### src/rtl/keypad_pkg.sv
`default_nettype none
// ============================================================================
// Module      : keypad_pkg
// Description : Shared types and constants for the keypad event-capture path.
//               FSM state encoding, scanner key-code constants and the
//               default parameter values used by key_event_capture.
// Revision    : 1.0 - initial release
// ============================================================================
package keypad_pkg;

    // Event-capture FSM state encoding
    typedef enum logic [1:0] {
        IDLE     = 2'd0,
        DEBOUNCE = 2'd1,
        PRESSED  = 2'd2,
        RELEASE  = 2'd3
    } kec_state_t;

    // Key codes as produced by the row scanner
    localparam logic [3:0] KEY_0 = 4'h0;
    localparam logic [3:0] KEY_1 = 4'h1;
    localparam logic [3:0] KEY_2 = 4'h2;
    localparam logic [3:0] KEY_3 = 4'h3;
    localparam logic [3:0] KEY_4 = 4'h4;
    localparam logic [3:0] KEY_5 = 4'h5;
    localparam logic [3:0] KEY_6 = 4'h6;
    localparam logic [3:0] KEY_7 = 4'h7;
    localparam logic [3:0] KEY_8 = 4'h8;
    localparam logic [3:0] KEY_9 = 4'h9;
    localparam logic [3:0] KEY_A = 4'hA;
    localparam logic [3:0] KEY_B = 4'hB;
    localparam logic [3:0] KEY_C = 4'hC;
    localparam logic [3:0] KEY_D = 4'hD;

    // Default parameter values
    localparam int c_DEBOUNCE_CYCLES = 4;
    localparam int c_RELEASE_CYCLES  = 4;
    localparam int c_FIFO_DEPTH      = 4;
    localparam int c_REPEAT_DELAY    = 64;
    localparam int c_REPEAT_RATE     = 16;

endpackage
`default_nettype wire

### src/rtl/key_fifo.sv
`default_nettype none
// ============================================================================
// Module      : key_fifo
// Description : Synchronous FIFO, FIFO_DEPTH entries x 4 bits, for key events.
//               A push into a full queue is accepted only if a pop happens in
//               the same cycle; otherwise it is dropped and o_overflow pulses
//               for one cycle. Pops on an empty queue are ignored.
// Ports       : clk, rst_n (async, active low)
//               i_push/i_data  - write request and key code
//               i_pop          - read request (gated internally by not-empty)
//               o_data         - head entry, o_valid - not empty
//               o_count        - occupancy, o_overflow - drop pulse
// Revision    : 1.0 - initial release
// ============================================================================
module key_fifo #(
    parameter int FIFO_DEPTH = 4
) (
    input  logic                              clk,
    input  logic                              rst_n,
    input  logic                              i_push,
    input  logic [3:0]                        i_data,
    input  logic                              i_pop,
    output logic [3:0]                        o_data,
    output logic                              o_valid,
    output logic [$clog2(FIFO_DEPTH+1)-1:0]   o_count,
    output logic                              o_overflow
);

    localparam int PTR_W = $clog2(FIFO_DEPTH);
    localparam int CNT_W = $clog2(FIFO_DEPTH + 1);

    logic [3:0]       r_mem [FIFO_DEPTH];
    logic [PTR_W-1:0] r_wr_ptr;
    logic [PTR_W-1:0] r_rd_ptr;
    logic [CNT_W-1:0] r_count;
    logic             r_overflow;

    logic w_full;
    logic w_empty;
    logic w_do_pop;
    logic w_do_push;

    assign w_full    = (r_count == CNT_W'(FIFO_DEPTH));
    assign w_empty   = (r_count == '0);
    assign w_do_pop  = i_pop & ~w_empty;
    // A simultaneous pop frees the slot the push needs, so full+pop+push is legal
    assign w_do_push = i_push & (~w_full | w_do_pop);

    always_ff @(posedge clk or negedge rst_n) begin
        if (!rst_n) begin
            for (int i = 0; i < FIFO_DEPTH; i++) begin
                r_mem[i] <= '0;
            end
            r_wr_ptr   <= '0;
            r_rd_ptr   <= '0;
            r_count    <= '0;
            r_overflow <= 1'b0;
        end else begin
            r_overflow <= i_push & w_full & ~w_do_pop;
            if (w_do_push) begin
                r_mem[r_wr_ptr] <= i_data;
                // Depth is a power of two, so the pointer wraps naturally
                r_wr_ptr        <= r_wr_ptr + PTR_W'(1);
            end
            if (w_do_pop) begin
                r_rd_ptr <= r_rd_ptr + PTR_W'(1);
            end
            case ({w_do_push, w_do_pop})
                2'b10:   r_count <= r_count + CNT_W'(1);
                2'b01:   r_count <= r_count - CNT_W'(1);
                default: r_count <= r_count;
            endcase
        end
    end

    assign o_data     = r_mem[r_rd_ptr];
    assign o_valid    = ~w_empty;
    assign o_count    = r_count;
    assign o_overflow = r_overflow;

endmodule
`default_nettype wire

### src/rtl/key_event_capture.sv
`default_nettype none
// ============================================================================
// Module      : key_event_capture
// Description : Debounces the keypad scanner output, holds the column scan
//               while a key is being qualified or held, and queues one 4-bit
//               event per accepted press for a valid/ready consumer.
//               Optional auto-repeat is built when KEYPAD_REPEAT_EN is defined.
// Ports       : slow_clk    - scan clock (rising edge)
//               rst         - asynchronous reset, active low
//               key_pressed - any row active, key_value - scanner key code
//               scan_hold   - freeze column shift register (combinational)
//               key_out/key_valid/key_ready - event handshake (FIFO head)
//               key_count   - queue occupancy, overflow - event-drop pulse
// Revision    : 1.0 - initial release
// ============================================================================
module key_event_capture
    import keypad_pkg::*;
#(
    parameter int DEBOUNCE_CYCLES = c_DEBOUNCE_CYCLES,
    parameter int RELEASE_CYCLES  = c_RELEASE_CYCLES,
    parameter int FIFO_DEPTH      = c_FIFO_DEPTH,
    parameter int REPEAT_DELAY    = c_REPEAT_DELAY,
    parameter int REPEAT_RATE     = c_REPEAT_RATE
) (
    input  logic                              slow_clk,
    input  logic                              rst,
    input  logic                              key_pressed,
    input  logic [3:0]                        key_value,
    output logic                              scan_hold,
    output logic [3:0]                        key_out,
    output logic                              key_valid,
    input  logic                              key_ready,
    output logic [$clog2(FIFO_DEPTH+1)-1:0]   key_count,
    output logic                              overflow
);

    localparam int CNT_MAX = (DEBOUNCE_CYCLES > RELEASE_CYCLES) ? DEBOUNCE_CYCLES : RELEASE_CYCLES;
    localparam int CNT_W   = $clog2(CNT_MAX + 1);

    if (DEBOUNCE_CYCLES < 2 || RELEASE_CYCLES < 1 || FIFO_DEPTH < 2 ||
        (FIFO_DEPTH & (FIFO_DEPTH - 1)) != 0 || REPEAT_DELAY < 1 || REPEAT_RATE < 1) begin : g_bad_params
        $error("key_event_capture: illegal parameter set");
    end

    kec_state_t       r_state;
    kec_state_t       w_state_nxt;
    logic [3:0]       r_cand;
    logic [3:0]       w_cand_nxt;
    logic [CNT_W-1:0] r_cnt;
    logic [CNT_W-1:0] w_cnt_nxt;
    logic [CNT_W-1:0] w_cnt_inc;
    logic             w_match;
    logic             w_push_db;
    logic             w_push;

    assign w_match   = key_pressed & (key_value == r_cand);
    assign w_cnt_inc = (r_cnt == '1) ? r_cnt : r_cnt + CNT_W'(1);

    always_ff @(posedge slow_clk or negedge rst) begin
        if (!rst) begin
            r_state <= IDLE;
            r_cand  <= KEY_0;
            r_cnt   <= '0;
        end else begin
            r_state <= w_state_nxt;
            r_cand  <= w_cand_nxt;
            r_cnt   <= w_cnt_nxt;
        end
    end

    always_comb begin
        w_state_nxt = r_state;
        w_cand_nxt  = r_cand;
        w_cnt_nxt   = r_cnt;
        w_push_db   = 1'b0;
        case (r_state)
            IDLE: begin
                if (key_pressed) begin
                    w_cand_nxt  = key_value;
                    w_cnt_nxt   = CNT_W'(1);
                    w_state_nxt = DEBOUNCE;
                end
            end
            DEBOUNCE: begin
                if (w_match) begin
                    // r_cnt counts samples already matched; this one completes the run
                    if (r_cnt == CNT_W'(DEBOUNCE_CYCLES - 1)) begin
                        w_push_db   = 1'b1;
                        w_state_nxt = PRESSED;
                    end else begin
                        w_cnt_nxt = w_cnt_inc;
                    end
                end else begin
                    w_state_nxt = IDLE;
                end
            end
            PRESSED: begin
                // A different code while held is ignored: no rollover
                if (!key_pressed) begin
                    w_cnt_nxt   = CNT_W'(1);
                    w_state_nxt = (RELEASE_CYCLES == 1) ? IDLE : RELEASE;
                end
            end
            RELEASE: begin
                if (key_pressed) begin
                    w_state_nxt = PRESSED;
                end else if (r_cnt == CNT_W'(RELEASE_CYCLES - 1)) begin
                    w_state_nxt = IDLE;
                end else begin
                    w_cnt_nxt = w_cnt_inc;
                end
            end
            default: begin
                w_state_nxt = IDLE;
            end
        endcase
    end

`ifdef KEYPAD_REPEAT_EN
    localparam int REP_MAX = (REPEAT_DELAY > REPEAT_RATE) ? REPEAT_DELAY : REPEAT_RATE;
    localparam int REP_W   = $clog2(REP_MAX + 1);

    logic [REP_W-1:0] r_rep_cnt;
    logic             r_rep_armed;   // first repeat already issued: use REPEAT_RATE
    logic             w_rep_hold;
    logic             w_rep_hit;

    // Only a held key that stays in PRESSED advances the repeat timer; any
    // exit (including a bounce into RELEASE) restarts it from zero.
    assign w_rep_hold = (r_state == PRESSED) & key_pressed;
    assign w_rep_hit  = w_rep_hold &
                        (r_rep_cnt == (r_rep_armed ? REP_W'(REPEAT_RATE - 1) : REP_W'(REPEAT_DELAY - 1)));

    always_ff @(posedge slow_clk or negedge rst) begin
        if (!rst) begin
            r_rep_cnt   <= '0;
            r_rep_armed <= 1'b0;
        end else if (!w_rep_hold) begin
            r_rep_cnt   <= '0;
            r_rep_armed <= 1'b0;
        end else if (w_rep_hit) begin
            r_rep_cnt   <= '0;
            r_rep_armed <= 1'b1;
        end else begin
            r_rep_cnt   <= r_rep_cnt + REP_W'(1);
        end
    end

    assign w_push = w_push_db | w_rep_hit;
`else
    assign w_push = w_push_db;
`endif

    // Freeze the columns on the very first active sample, before the FSM moves
    assign scan_hold = (r_state != IDLE) | key_pressed;

    key_fifo #(
        .FIFO_DEPTH (FIFO_DEPTH)
    ) u_key_fifo (
        .clk        (slow_clk),
        .rst_n      (rst),
        .i_push     (w_push),
        .i_data     (r_cand),
        .i_pop      (key_ready),
        .o_data     (key_out),
        .o_valid    (key_valid),
        .o_count    (key_count),
        .o_overflow (overflow)
    );

endmodule
`default_nettype wire
### config.mk
export PLATFORM = ihp-sg13g2
export DESIGN_NAME = key_event_capture
export DESIGN_NICKNAME = d
export VERILOG_FILES = /design/src/rtl/keypad_pkg.sv /design/src/rtl/key_fifo.sv /design/src/rtl/key_event_capture.sv
export SDC_FILE = /design/constraint.sdc
export NUM_CORES = 1
export LEC_CHECK = 0
export BUFFER_PORTS_ARGS = -buffer_cell sg13g2_buf_2
export CAP_MARGIN = 20
export CORE_MARGIN = 25
export CORE_UTILIZATION = 55
export CTS_CLUSTER_DIAMETER = 40
export DETAILED_ROUTE_END_ITERATION = 7
export PLACE_DENSITY = 0.86
export SLEW_MARGIN = 25
export SYNTH_ARGS = -nofsm -noshare
export SYNTH_HDL_FRONTEND = slang
export SYNTH_SLANG_ARGS = --single-unit
### constraint.sdc
create_clock -name slow_clk -period 1.7 [get_ports slow_clk]
set_input_delay 0.255 -clock slow_clk [delete_from_list [all_inputs] [get_ports slow_clk]]
set_output_delay 0.255 -clock slow_clk [all_outputs]
set_load 0.05 [all_outputs]
After elaboration in Yosys (flattened, before gate mapping)
Index checks and enable logic that the tools add are counted.
{ "word_totals": {"regBits": 33, "in_bits": 8, "out_inout_bits": 10, "elab_cells": 78} }
{ "op_classes": {"add_sub_neg": 5, "order_cmp": 3, "n_eq_ne": 15, "n_mux": 24, "n_bitwise": 12, "reduce_logical": 8} }
{ "op_table": {"columns": ["op", "count"], "rows": [
  ["3-bit two-way mux", 6],
  ["16-bit bitwise mux", 1],
  ["2-bit two-way mux", 6],
  ["4-bit two-way mux", 3],
  ["3-bit one-hot mux with 4 select lines", 1],
  ["4-bit binary-select mux with 2-bit select", 1],
  ["4-bit demux with 2-bit select", 1],
  ["2-bit inequality test (second input constant)", 4],
  ["2-bit one-hot mux with 4 select lines", 1],
  ["4-bit AND reduction", 2],
  ["3-bit by 1-bit adder with 3-bit output (second input constant)", 2],
  ["2-bit equality test (second input constant)", 3],
  ["3-bit equality test (second input constant)", 2],
  ["3-bit greater-or-equal comparator (second input constant)", 2],
  ["3-bit inequality test (second input constant)", 2],
  ["2-bit inverter with 3-bit output", 2],
  ["3-bit one-hot mux with 2 select lines", 1],
  ["1-bit AND", 5],
  ["2-bit by 1-bit adder with 2-bit output (second input constant)", 2],
  ["2-bit by 1-bit equality test with 1-bit output (second input constant)", 2],
  ["4-bit equality test", 1],
  ["2-bit nonzero test", 2],
  ["3-bit by 2-bit equality test with 1-bit output (second input constant)", 1],
  ["3-bit zero test", 1],
  ["8 further kinds", 13]
]} }

Depth between registers and ports, before layout
Gate-level depths: netlist (run 1).
{ "depth": {"ltp_word": 7, "depth_mapped": 6, "ltp_nobuf": 5} }

Hierarchy
A second synthesis (run 1) with hierarchy kept.
{ "unflattened": {"cells_unflattened": 140, "area_unflattened_um2": 2999.1} }
{ "modules_own_cells": {"columns": ["module", "n_inst", "cells_each", "area_per_inst_um2", "seq_area_each_um2"], "rows": [
  ["key_fifo", 1, 90, 2117.4, 1175.7],
  ["key_event_capture", 1, 50, 881.8, 440.9]
]} }

Worst setup path after synthesis (run 1)
OpenSTA, ideal clock, no wires.
{ "synth_path": {"path_kind": "in2reg", "from": "input port key_value[0]", "to": "register u_key_fifo.r_mem[14] (netlist name)", "setup_time_ps": 123, "arrival_ps": 1326, "t_required_ps": 1577, "slack_ps": 251, "stages": 5, "n_path_buf": 0, "cell_sequence": "xor2_1 nor4_2 nand3_1 nor3_2 mux2_2"} }
{ "synth_via": {"elab_chain_cells": 5} }
{ "synth_rtl": {"columns": ["item", "line", "text"], "rows": [
  ["start, declared", "key_event_capture.sv:28", "input logic [3:0] key_value,"],
  ["4-bit equality test", "key_event_capture.sv:56", "assign w_match = key_pressed & (key_value == r_cand);"],
  ["1-bit AND", "key_event_capture.sv:56", null],
  ["1-bit two-way mux", "key_event_capture.sv:85", "if (w_match) begin"],
  ["1-bit two-way mux", "key_event_capture.sv:76", "case (r_state)"],
  ["1-bit AND", "key_fifo.sv:47", "assign w_do_push = i_push & (~w_full | w_do_pop);"],
  ["end signal, assigned by index", "key_fifo.sv:61", "r_mem[r_wr_ptr] <= i_data;"],
  ["end, declared", "key_fifo.sv:32", "logic [3:0] r_mem [FIFO_DEPTH];"]
]} }
Every way passes these cells.
A chain may end at the register's enable or synchronous reset.

Final worst setup path (run 1)
{ "layout_path": {"from": "register r_state[0]", "to": "register u_key_fifo.r_mem[3] (netlist name)"} }
{ "layout_via": {"elab_chain_cells": 3} }
{ "layout_rtl": {"columns": ["item", "line", "text"], "rows": [
  ["start, declared", "key_event_capture.sv:45", "kec_state_t r_state;"],
  ["start signal, assigned", "key_event_capture.sv:65", "r_state <= w_state_nxt;"],
  ["2-bit by 1-bit equality test with 1-bit output", "key_event_capture.sv:76", null],
  ["1-bit two-way mux", "key_event_capture.sv:76", null],
  ["1-bit AND", "key_fifo.sv:47", null]
]} }
Every way passes these cells.

==> flow_summary.yaml, run 1 <==
sta:
  worst_slew_pin_slew_ns: 0.297
  tns_ns: 0
  period_minus_slack_ns: 1.50
  fin_worst_skew_ns: 0.00495
  rsz0062_at_grt: "no"
  finalHoldViolCount: 0
  setup_viol: 0
  drv_fanout: 0
  maxSlewHeadroom: 0.881
  post-route-period-util: 0.883
  fmax_mhz: 666
  slew_viol_final: 0
grt:
  grt_max_degree: 9
  grt_pass1_wl_um: 8150
  grt_pass1_vias: 1234
  grt.metal4_usage: 0.000298
  grt_busiest_layer: "Metal2"
  antenna_found_initial: 0
  grtUsageTotal: 0.0480
  use_metal2: 0.127
  grt_overflow: 0
  use_metal3: 0.0712
clock_tree:
  cts_max_level: 3
  clock_sinks: 33
  hold_buffers: 0
  cts_max_path_buffers: 2
  root_buffer: "buf_4"
  cts_setup_buffers: 0
  cts_tree: "done"
  clkTransAtPathRegs_ns: 0.04
  clk_latency_ns: 0.22
  cts_resized: 0
  cts_buffers: 9
synth:
  synth_top_cells_by_area: "dfrbpq_1 54%, mux2_1 10%, mux4_1 5.1%, nor2_1 2.4%, xor2_1 2.4%"
  synth.most_common_cell: "dfrbpq_1"
  netlist_area_um2: 2970
  ys_ff_latch: 33
  synth_largest_area_cell: "dfrbpq_1"
  synth_warnings: 1
  seq_area_frac_synth: 0.544
  ys_top_cells_by_count: "33 x dfrbpq_1, 17 x mux2_1, 10 x nor2_1"
  postSynthCellCount: 141
  synth_flop_cell: "dfrbpq_1"
  synth_top_area_frac: 0.544
  avgSynthCellArea_um2: 21.1
  synth.distinct_cells: 29
  synth_nets: 149
power_and_ir_drop:
  p_per_area_nw_per_um2: 637
  ir_drop_uv: 5530
  leakagePower_nw: 138
finish:
  antenna_cells: 0
  utilization: 0.630
  fill_cells: 263
  drive_above_1_share: 0.181
  stdcell_area_um2: 3300
  nNetsFinal: 180
  area_growth_pct: 11.1
critical_path:
  cp-end-kind: "register"
  cp.arrival_ns: 1.59
  reg2reg_depth: 5
  crit_fanout: 6
  crit_end: "u_key_fifo.r_mem[3]"
  critPathKind: "reg -> reg"
  rrSetupSlack_ns: 0.20
  r2r-start: "r_state[0]"
  reg2reg_to: "u_key_fifo.r_mem[3]"
  required_ns: 1.79
  start_kind: "register"
  startpoint: "r_state[0]"
die:
  ios: 18
  rows: 19
  well_tap_count: 0
  die_w_um: 123
  initial_core_util: 0.567
  die_h_um: 123
  dieArea_um2: 15200
  core_region_area_um2: 5240
place:
  io_buffers: 17
  gp_congestion: 0.458
  dp_hpwl_um: 3840
  post_dp_cell_area_um2: 3130
detailed_routing:
  viasPerCell: 6.58
  drt_wl_total_um: 5000
  first_iter_violations: 34
  vias: 1165
  drtPass1Iterations: 4
  post_drt_wl_per_cell_um: 28.2
  drc: 0
  drtAntennaViolNets: 0
worst_hold_path:
  holdCritPathClass: "in -> reg"
job:
  maxCapViolCount: 0
status:
  status: "finished clean"
==> worst max-delay path, cell delays in order (launching register included) <==
cell      delay (ns)
dfrbpq_1        0.24
nand2_1         0.18
nor3_1          0.20
nand3_1         0.30
or3_1           0.28
mux2_1          0.18
==> final cells by class <==
cell class	instances	area, um2	share of cell area
clock buffer	9	131	0.0396
inverter	6	32.7	0.00990
clock inverter	7	38.1	0.0115
sequential	33	1620	0.490
multi-input combinational	98	1280	0.387
timing repair buffer	24	205	0.0621
==> how the worst min path moves through the flow <==
| stage | to | cells past startpoint | from | slack [ns] |
|---|---|---|---|---|
| floorplan | r_cnt[2] | 2 | r_cnt[2] | 0.26 |
| global placement | r_cnt[2] | 2 | r_cnt[2] | 0.28 |
| detailed placement | r_cnt[2] | 2 | r_cnt[2] | 0.30 |
| CTS | r_cand[3] | 2 | key_value[3] | 0.24 |
| global route | r_cand[1] | 2 | key_value[1] | 0.23 |
| finish | r_cand[3] | 2 | key_value[3] | 0.25 |
==> per-layer routing <==
metal	part of all wire	wire [um]
Metal4	0.027	137
Metal5	0	0
Metal2	0.56	2780
Metal3	0.42	2080
==> cells in the final DEF, fill, tap and decap left out, types with 2 or more instances in the layout <==
| cell | count |
|---|---|
| dfrbpq_1 | 33 |
| mux2_1 | 17 |
| buf_2 | 17 |
| inv_1 | 13 |
| nor2_1 | 10 |
| buf_4 | 9 |
| nand2_1 | 8 |
| buf_1 | 7 |
| nor3_1 | 6 |
| o21ai_1 | 6 |
| nand2b_1 | 5 |
| xor2_1 | 5 |
| nand3_1 | 5 |
| mux4_1 | 4 |
| xnor2_1 | 4 |
| mux2_2 | 3 |
| nor2b_1 | 3 |
| nand4_1 | 3 |
| a21oi_1 | 3 |
| nand3b_1 | 2 |
| nor3_2 | 2 |
| or3_1 | 2 |
| nor4_1 | 2 |
| a22oi_1 | 2 |
==> metrics by stage <==
stage	worst slack [ns]	cells	total power (W)	hold slack [ns]
after floorplan	0.251	141	0.00161	0.261
after global placement	0.231	161	0.00170	0.280
after detailed placement	0.151	161	0.00172	0.297
after CTS	0.208	177	0.00211	0.240
after global routing	0.0640	177	0.00220	0.226
final	0.199	177	0.00210	0.248
==> flip-flops by register name (all words and copies together), names as in the netlist <==
| name | flops |
|---|---|
| r_cnt | 3 |
| u_key_fifo.o_overflow | 1 |
| r_state | 2 |
| u_key_fifo.r_wr_ptr | 2 |
| u_key_fifo.o_count | 3 |
| u_key_fifo.r_rd_ptr | 2 |
| u_key_fifo.r_mem | 16 |
| r_cand | 4 |
==> power by group <==
| group | switching, W | internal (W) |
|---|---|---|
| combinational | 0.000156 | 0.000202 |
| clock | 0.000186 | 0.000206 |
| sequential | 0.000133 | 0.00122 |
==> logic make-up (layout without fill, tap and decap cells) <==
group | after synthesis | in the layout | share of synthesized area
muxes | 24 | 24 | 0.175
buffers and inverters | 10 | 46 | 0.0257
AOI/OAI and AO/OA | 13 | 13 | 0.0440
DFF | 33 | 33 | 0.544
and+or+nand+nor | 52 | 52 | 0.167
xor gates and xnor gates | 9 | 9 | 0.0440
Power figures use the tool's default switching activity.
==> run 2, diff against run 1 <==
Settings changed: REMOVE_ABC_BUFFERS set to 1.
==> run 2 against run 1 <==
Utilization about the same. Die area unchanged. Worst setup slack improved by 0.040 ns. Clock-buffer cell count unchanged. Wire length decreased by 0.58%. Critical path depth unchanged. Clock power increased by 2%.
==> flow_summary.yaml, run 2 (synthesis results as in run 1) <==
critical_path:
  cp_slowest_cell: "dfrbpq_1"
  cp-end-kind: "register"
  start_kind: "register"
  worstPathCellList: "nand2_1 > nor3_1 > nand3_1 > nor3_2 > mux2_2"
  cp.arrival_ns: 1.57
  crit_fanout: 6
  reg2reg_depth: 5
  cp_slowest_stage_delay_ns: 0.25
  required_ns: 1.81
  critPathKind: "reg -> reg"
sta:
  period_minus_slack_ns: 1.46
  slew_viol_final: 0
  fin_worst_skew_ns: 0.00459
  post-route-period-util: 0.859
  maxSlewHeadroom: 0.873
  fmax_mhz: 684
  worst_slew_pin_slew_ns: 0.318
  rsz0062_at_grt: "no"
  tns_ns: 0
  setup_viol: 0
  finalHoldViolCount: 0
  drv_fanout: 0
power_and_ir_drop:
  p_total_w: 0.00211
  switchingPower_w: 0.000482
  leakagePower_nw: 139
  netSwitchingFraction: 0.228
  combPwrFrac: 0.172
  clockPowerShare: 0.189
  p_per_area_nw_per_um2: 639
  ir_drop_uv: 2840
  p_int_w: 0.00163
  pwr-share-seq: 0.640
detailed_routing:
  post_drt_wl_per_cell_um: 28.1
  drtAntennaViolNets: 0
  vias: 1184
  drc: 0
  viasPerCell: 6.69
  drtPass1Iterations: 4
  first_iter_violations: 72
  drt_wl_total_um: 4970
die:
  initial_core_util: 0.567
  rows: 19
  core_region_area_um2: 5240
  die_w_um: 123
  ios: 18
  dieArea_um2: 15200
  die_h_um: 123
  well_tap_count: 0
clock_tree:
  clkTransAtPathRegs_ns: 0.04
  cts_max_level: 3
  hold_buffers: 0
  cts_setup_buffers: 0
  clk_latency_ns: 0.22
  clock_sinks: 33
  cts_tree: "done"
  cts_max_path_buffers: 2
  root_buffer: "buf_4"
  cts_buffers: 9
  cts_resized: 0
place:
  io_buffers: 17
  dp_hpwl_um: 3790
  gp_congestion: 0.490
grt:
  antenna_found_initial: 0
  grt_max_degree: 9
  grtUsageTotal: 0.0466
  grt_overflow: 0
  grt_pass1_vias: 1196
  grt_pass1_wl_um: 7870
finish:
  fill_cells: 260
  final_common_cell: "dfrbpq_1"
  mostFrequentLayoutCells: "33 x dfrbpq_1, 18 x buf_2, 17 x mux2_1"
  drive_above_1_share: 0.186
  antenna_cells: 0
  area_growth_pct: 11.2
  nNetsFinal: 180
  largest_reg_flops: 16
  top_register: "u_key_fifo.r_mem"
  reg_top3: "u_key_fifo.r_mem (16), r_cand (4)"
worst_hold_path:
  holdCritPathClass: "in -> reg"
  hold_depth: 2
job:
  maxCapViolCount: 0
status:
  status: "finished clean"
## run 2: changes by cell type in the layout (fill, tap and decap cells not counted)
cell   previous run  this run
buf_1             7         6
buf_2            17        18
## run 2: critical path: cells and delay by family, from the launching register on
family / cells / cell delay [ns]
flip-flops: 1 / 0.25
multiplexers: 1 / 0.23
AND/OR/NAND/NOR: 4 / 0.86
## run 2: path summary, 6_finish.rpt
path                                    from                     to  slack, ns
worst max-delay path              r_state[0]    u_key_fifo.r_mem[6]       0.24
worst min-delay path            key_value[0]              r_cand[0]       0.24
worst max register to register    r_state[0]    u_key_fifo.r_mem[6]       0.24
worst min register to register      r_cnt[2]               r_cnt[2]       0.30
max in group asynchronous                rst              r_cand[3]       0.95
min in group asynchronous                rst  u_key_fifo.o_count[0]       0.29
## run 2: per-layer routing
layer	routed length, um	track usage
Metal5	0	0
Metal4	173	0
Metal2	2720	0.120
Metal3	2080	0.0716
## run 2: metrics by stage
stage | cells | setup WS, ns | area (um2) | util | hold WS (ns)
after floorplan | 137 | 0.251 | 2930 | - | 0.261
after global placement | 161 | 0.265 | 3130 | 0.598 | 0.279
after detailed placement | 161 | 0.216 | 3130 | 0.598 | 0.293
after CTS | 177 | 0.256 | 3300 | 0.630 | 0.232
after global routing | 177 | 0.0996 | 3300 | 0.630 | 0.221
final | 177 | 0.239 | 3300 | 0.630 | 0.241
## run 2: area by class of cell
cell class              instances  area (um2)  share of cell area
clock buffers                   9         131              0.0396
clock inverters                 7        38.1              0.0115
inverters                       6        32.7             0.00989
multi-input cells              98        1280               0.387
flip-flops and latches         33        1620               0.490
repair buffers                 24         207              0.0626
## run 2: power groups by stage
stage | clock (W) | combinational [W] | sequential [W]
2_1_floorplan | 0 | 0.000287 | 0.00132
3_3_place_gp | 0 | 0.000344 | 0.00135
3_5_place_dp | 0 | 0.000360 | 0.00136
4_1_cts | 0.000408 | 0.000362 | 0.00135
5_1_grt | 0.000446 | 0.000392 | 0.00137
6_report | 0.000399 | 0.000362 | 0.00135
==> run 3, diff against run 2 <==
Settings changed: RECOVER_POWER set to 25.
Clock period 1.7 ns to 1.5 ns, I/O delays scaled along.
==> run 3 against run 2 <==
Clock-buffer cell count unchanged. Power increased by 13%. Sequential power increased by 13%. Clock skew about the same. Fmax increased by 11%. Combinational power increased by 15%. Highest routed layer unchanged.
==> flow_summary.yaml, run 3 (synthesis results as in run 1) <==
status:
  status: "finished clean"
die:
  ios: 18
  well_tap_count: 0
  initial_core_util: 0.567
  core_region_area_um2: 5240
  rows: 19
  die_w_um: 123
  die_h_um: 123
  dieArea_um2: 15200
sta:
  post-route-period-util: 0.878
  worst_slew_pin_slew_ns: 0.268
  setup_viol: 0
  slew_viol_final: 0
  drv_fanout: 0
  fin_worst_skew_ns: 0.00413
  fmax_mhz: 759
  finalHoldViolCount: 0
  rsz0062_at_grt: "no"
  period_minus_slack_ns: 1.32
  maxSlewHeadroom: 0.893
  whs_ns: 0.210
  tns_ns: 0
clock_tree:
  cts_max_path_buffers: 2
  hold_buffers: 0
  root_buffer: "buf_4"
  cts_max_level: 3
  cts_buffers: 9
  cts_tree: "done"
  clkTransAtPathRegs_ns: 0.04
  clk_latency_ns: 0.22
  clock_sinks: 33
finish:
  utilization: 0.638
  mostFrequentLayoutCells: "33 x dfrbpq_1, 17 x mux2_1, 17 x buf_2"
  nNetsFinal: 185
  drive_above_1_share: 0.181
  largest_reg_flops: 16
  top_register: "u_key_fifo.r_mem"
  reg_top3: "u_key_fifo.r_mem (16), r_cand (4)"
  antenna_cells: 0
  final_common_cell: "dfrbpq_1"
  area_growth_pct: 12.6
  layout.cells.non_filler: 182
power_and_ir_drop:
  switchingPower_w: 0.000541
  netSwitchingFraction: 0.226
  pwr-share-seq: 0.640
  p_int_w: 0.00185
  ir_drop_uv: 6480
  p_total_w: 0.00239
  leakagePower_nw: 136
  p_per_area_nw_per_um2: 716
  clockPowerShare: 0.185
  combPwrFrac: 0.175
critical_path:
  r2r-start: "r_state[1]"
  required_ns: 1.60
  cp.arrival_ns: 1.42
  crit_end: "u_key_fifo.r_mem[6]"
  worstPathCellList: "nand2b_1 > nor3_1 > nand3_1 > buf_4 > nor3_2 > mux2_2"
  critPathKind: "reg -> reg"
  cp_slowest_stage_delay_ns: 0.24
  startpoint: "r_state[1]"
  reg2reg_depth: 6
  reg2reg_to: "u_key_fifo.r_mem[6]"
  cp-end-kind: "register"
  crit_fanout: 7
  cp_slowest_cell: "dfrbpq_1"
  start_kind: "register"
  rrSetupSlack_ns: 0.18
place:
  dp.cells: 165
  dp_hpwl_um: 3920
  io_buffers: 17
  gp_congestion: 0.464
detailed_routing:
  dr_wl_metal3_um: 2050
  drtAntennaViolNets: 0
  drtPass1Iterations: 4
  route.metal4.wl_um: 137
  viasPerCell: 6.59
  drc: 0
  vias: 1199
  metal2_length_um: 2800
  drt_wl_total_um: 4990
  first_iter_violations: 87
  post_drt_wl_per_cell_um: 27.4
grt:
  grtUsageTotal: 0.0472
  grt_overflow: 0
  grt_max_degree: 9
  antenna_found_initial: 0
  grt_pass1_wl_um: 8120
  grt_pass1_vias: 1250
worst_hold_path:
  holdCritPathClass: "in -> reg"
job:
  maxCapViolCount: 0
[run 3: changes by cell type in the layout (fill, tap and decap cells not counted), sizes merged]
cell	previous run	this run
buf	33	38
[run 3: metal layers]
metal   share of wire  vias to the layer above  track usage
Metal1              -                      612            -
Metal2           0.56                      557        0.124
Metal3           0.41                       30       0.0682
Metal4          0.027                        0      0.00387
Metal5              0                        -            0
[run 3: what timing repair did]
item | in CTS | in global routing
setup buffers | 0 | 1
resized for setup | 0 | 1
endpoints found under the setup margin | 0 | 12
[run 3: worst min path at each step]
stage,from,end,depth (start not counted)
floorplan,r_cnt[2],r_cnt[2],2
global placement,r_cnt[2],r_cnt[2],2
detailed placement,r_cnt[2],r_cnt[2],2
CTS,key_value[0],r_cand[0],2
global route,key_value[3],r_cand[3],2
finish,key_value[3],r_cand[3],2
[run 3: critical path: cells and delay by family (launching register included)]
family	cells	cell delay [ns]
AND/OR/NAND/NOR	4	0.63
buffers and inverters	1	0.11
flip-flops	1	0.24
multiplexers	1	0.22
[run 3: power groups by stage]
stage / logic (W) / clock network [W] / registers [W]
2_1_floorplan: 0.000325 / 0 / 0.00150
6_report: 0.000418 / 0.000444 / 0.00153
3_3_place_gp: 0.000396 / 0 / 0.00153
3_5_place_dp: 0.000415 / 0 / 0.00155
4_1_cts: 0.000418 / 0.000453 / 0.00153
5_1_grt: 0.000455 / 0.000493 / 0.00155
[run 3: area by class of cell]
type | count | area (um2)
Sequential cell | 33 | 1620
Inverter | 6 | 32.7
Clock buffer | 9 | 131
Fill cell | 251 | 1900
Clock inverter | 7 | 38.1
Timing Repair Buffer | 29 | 249
Multi-Input combinational cell | 98 | 1280
[run 3: through the flow]
| step | worst slack (ns) | area [um2] |
|---|---|---|
| after floorplan | 0.0811 | 2930 |
| after global placement | 0.137 | 3160 |
| after detailed placement | 0.0611 | 3160 |
| after CTS | 0.108 | 3330 |
| after global routing | 0.0409 | 3340 |
| final | 0.183 | 3340 |
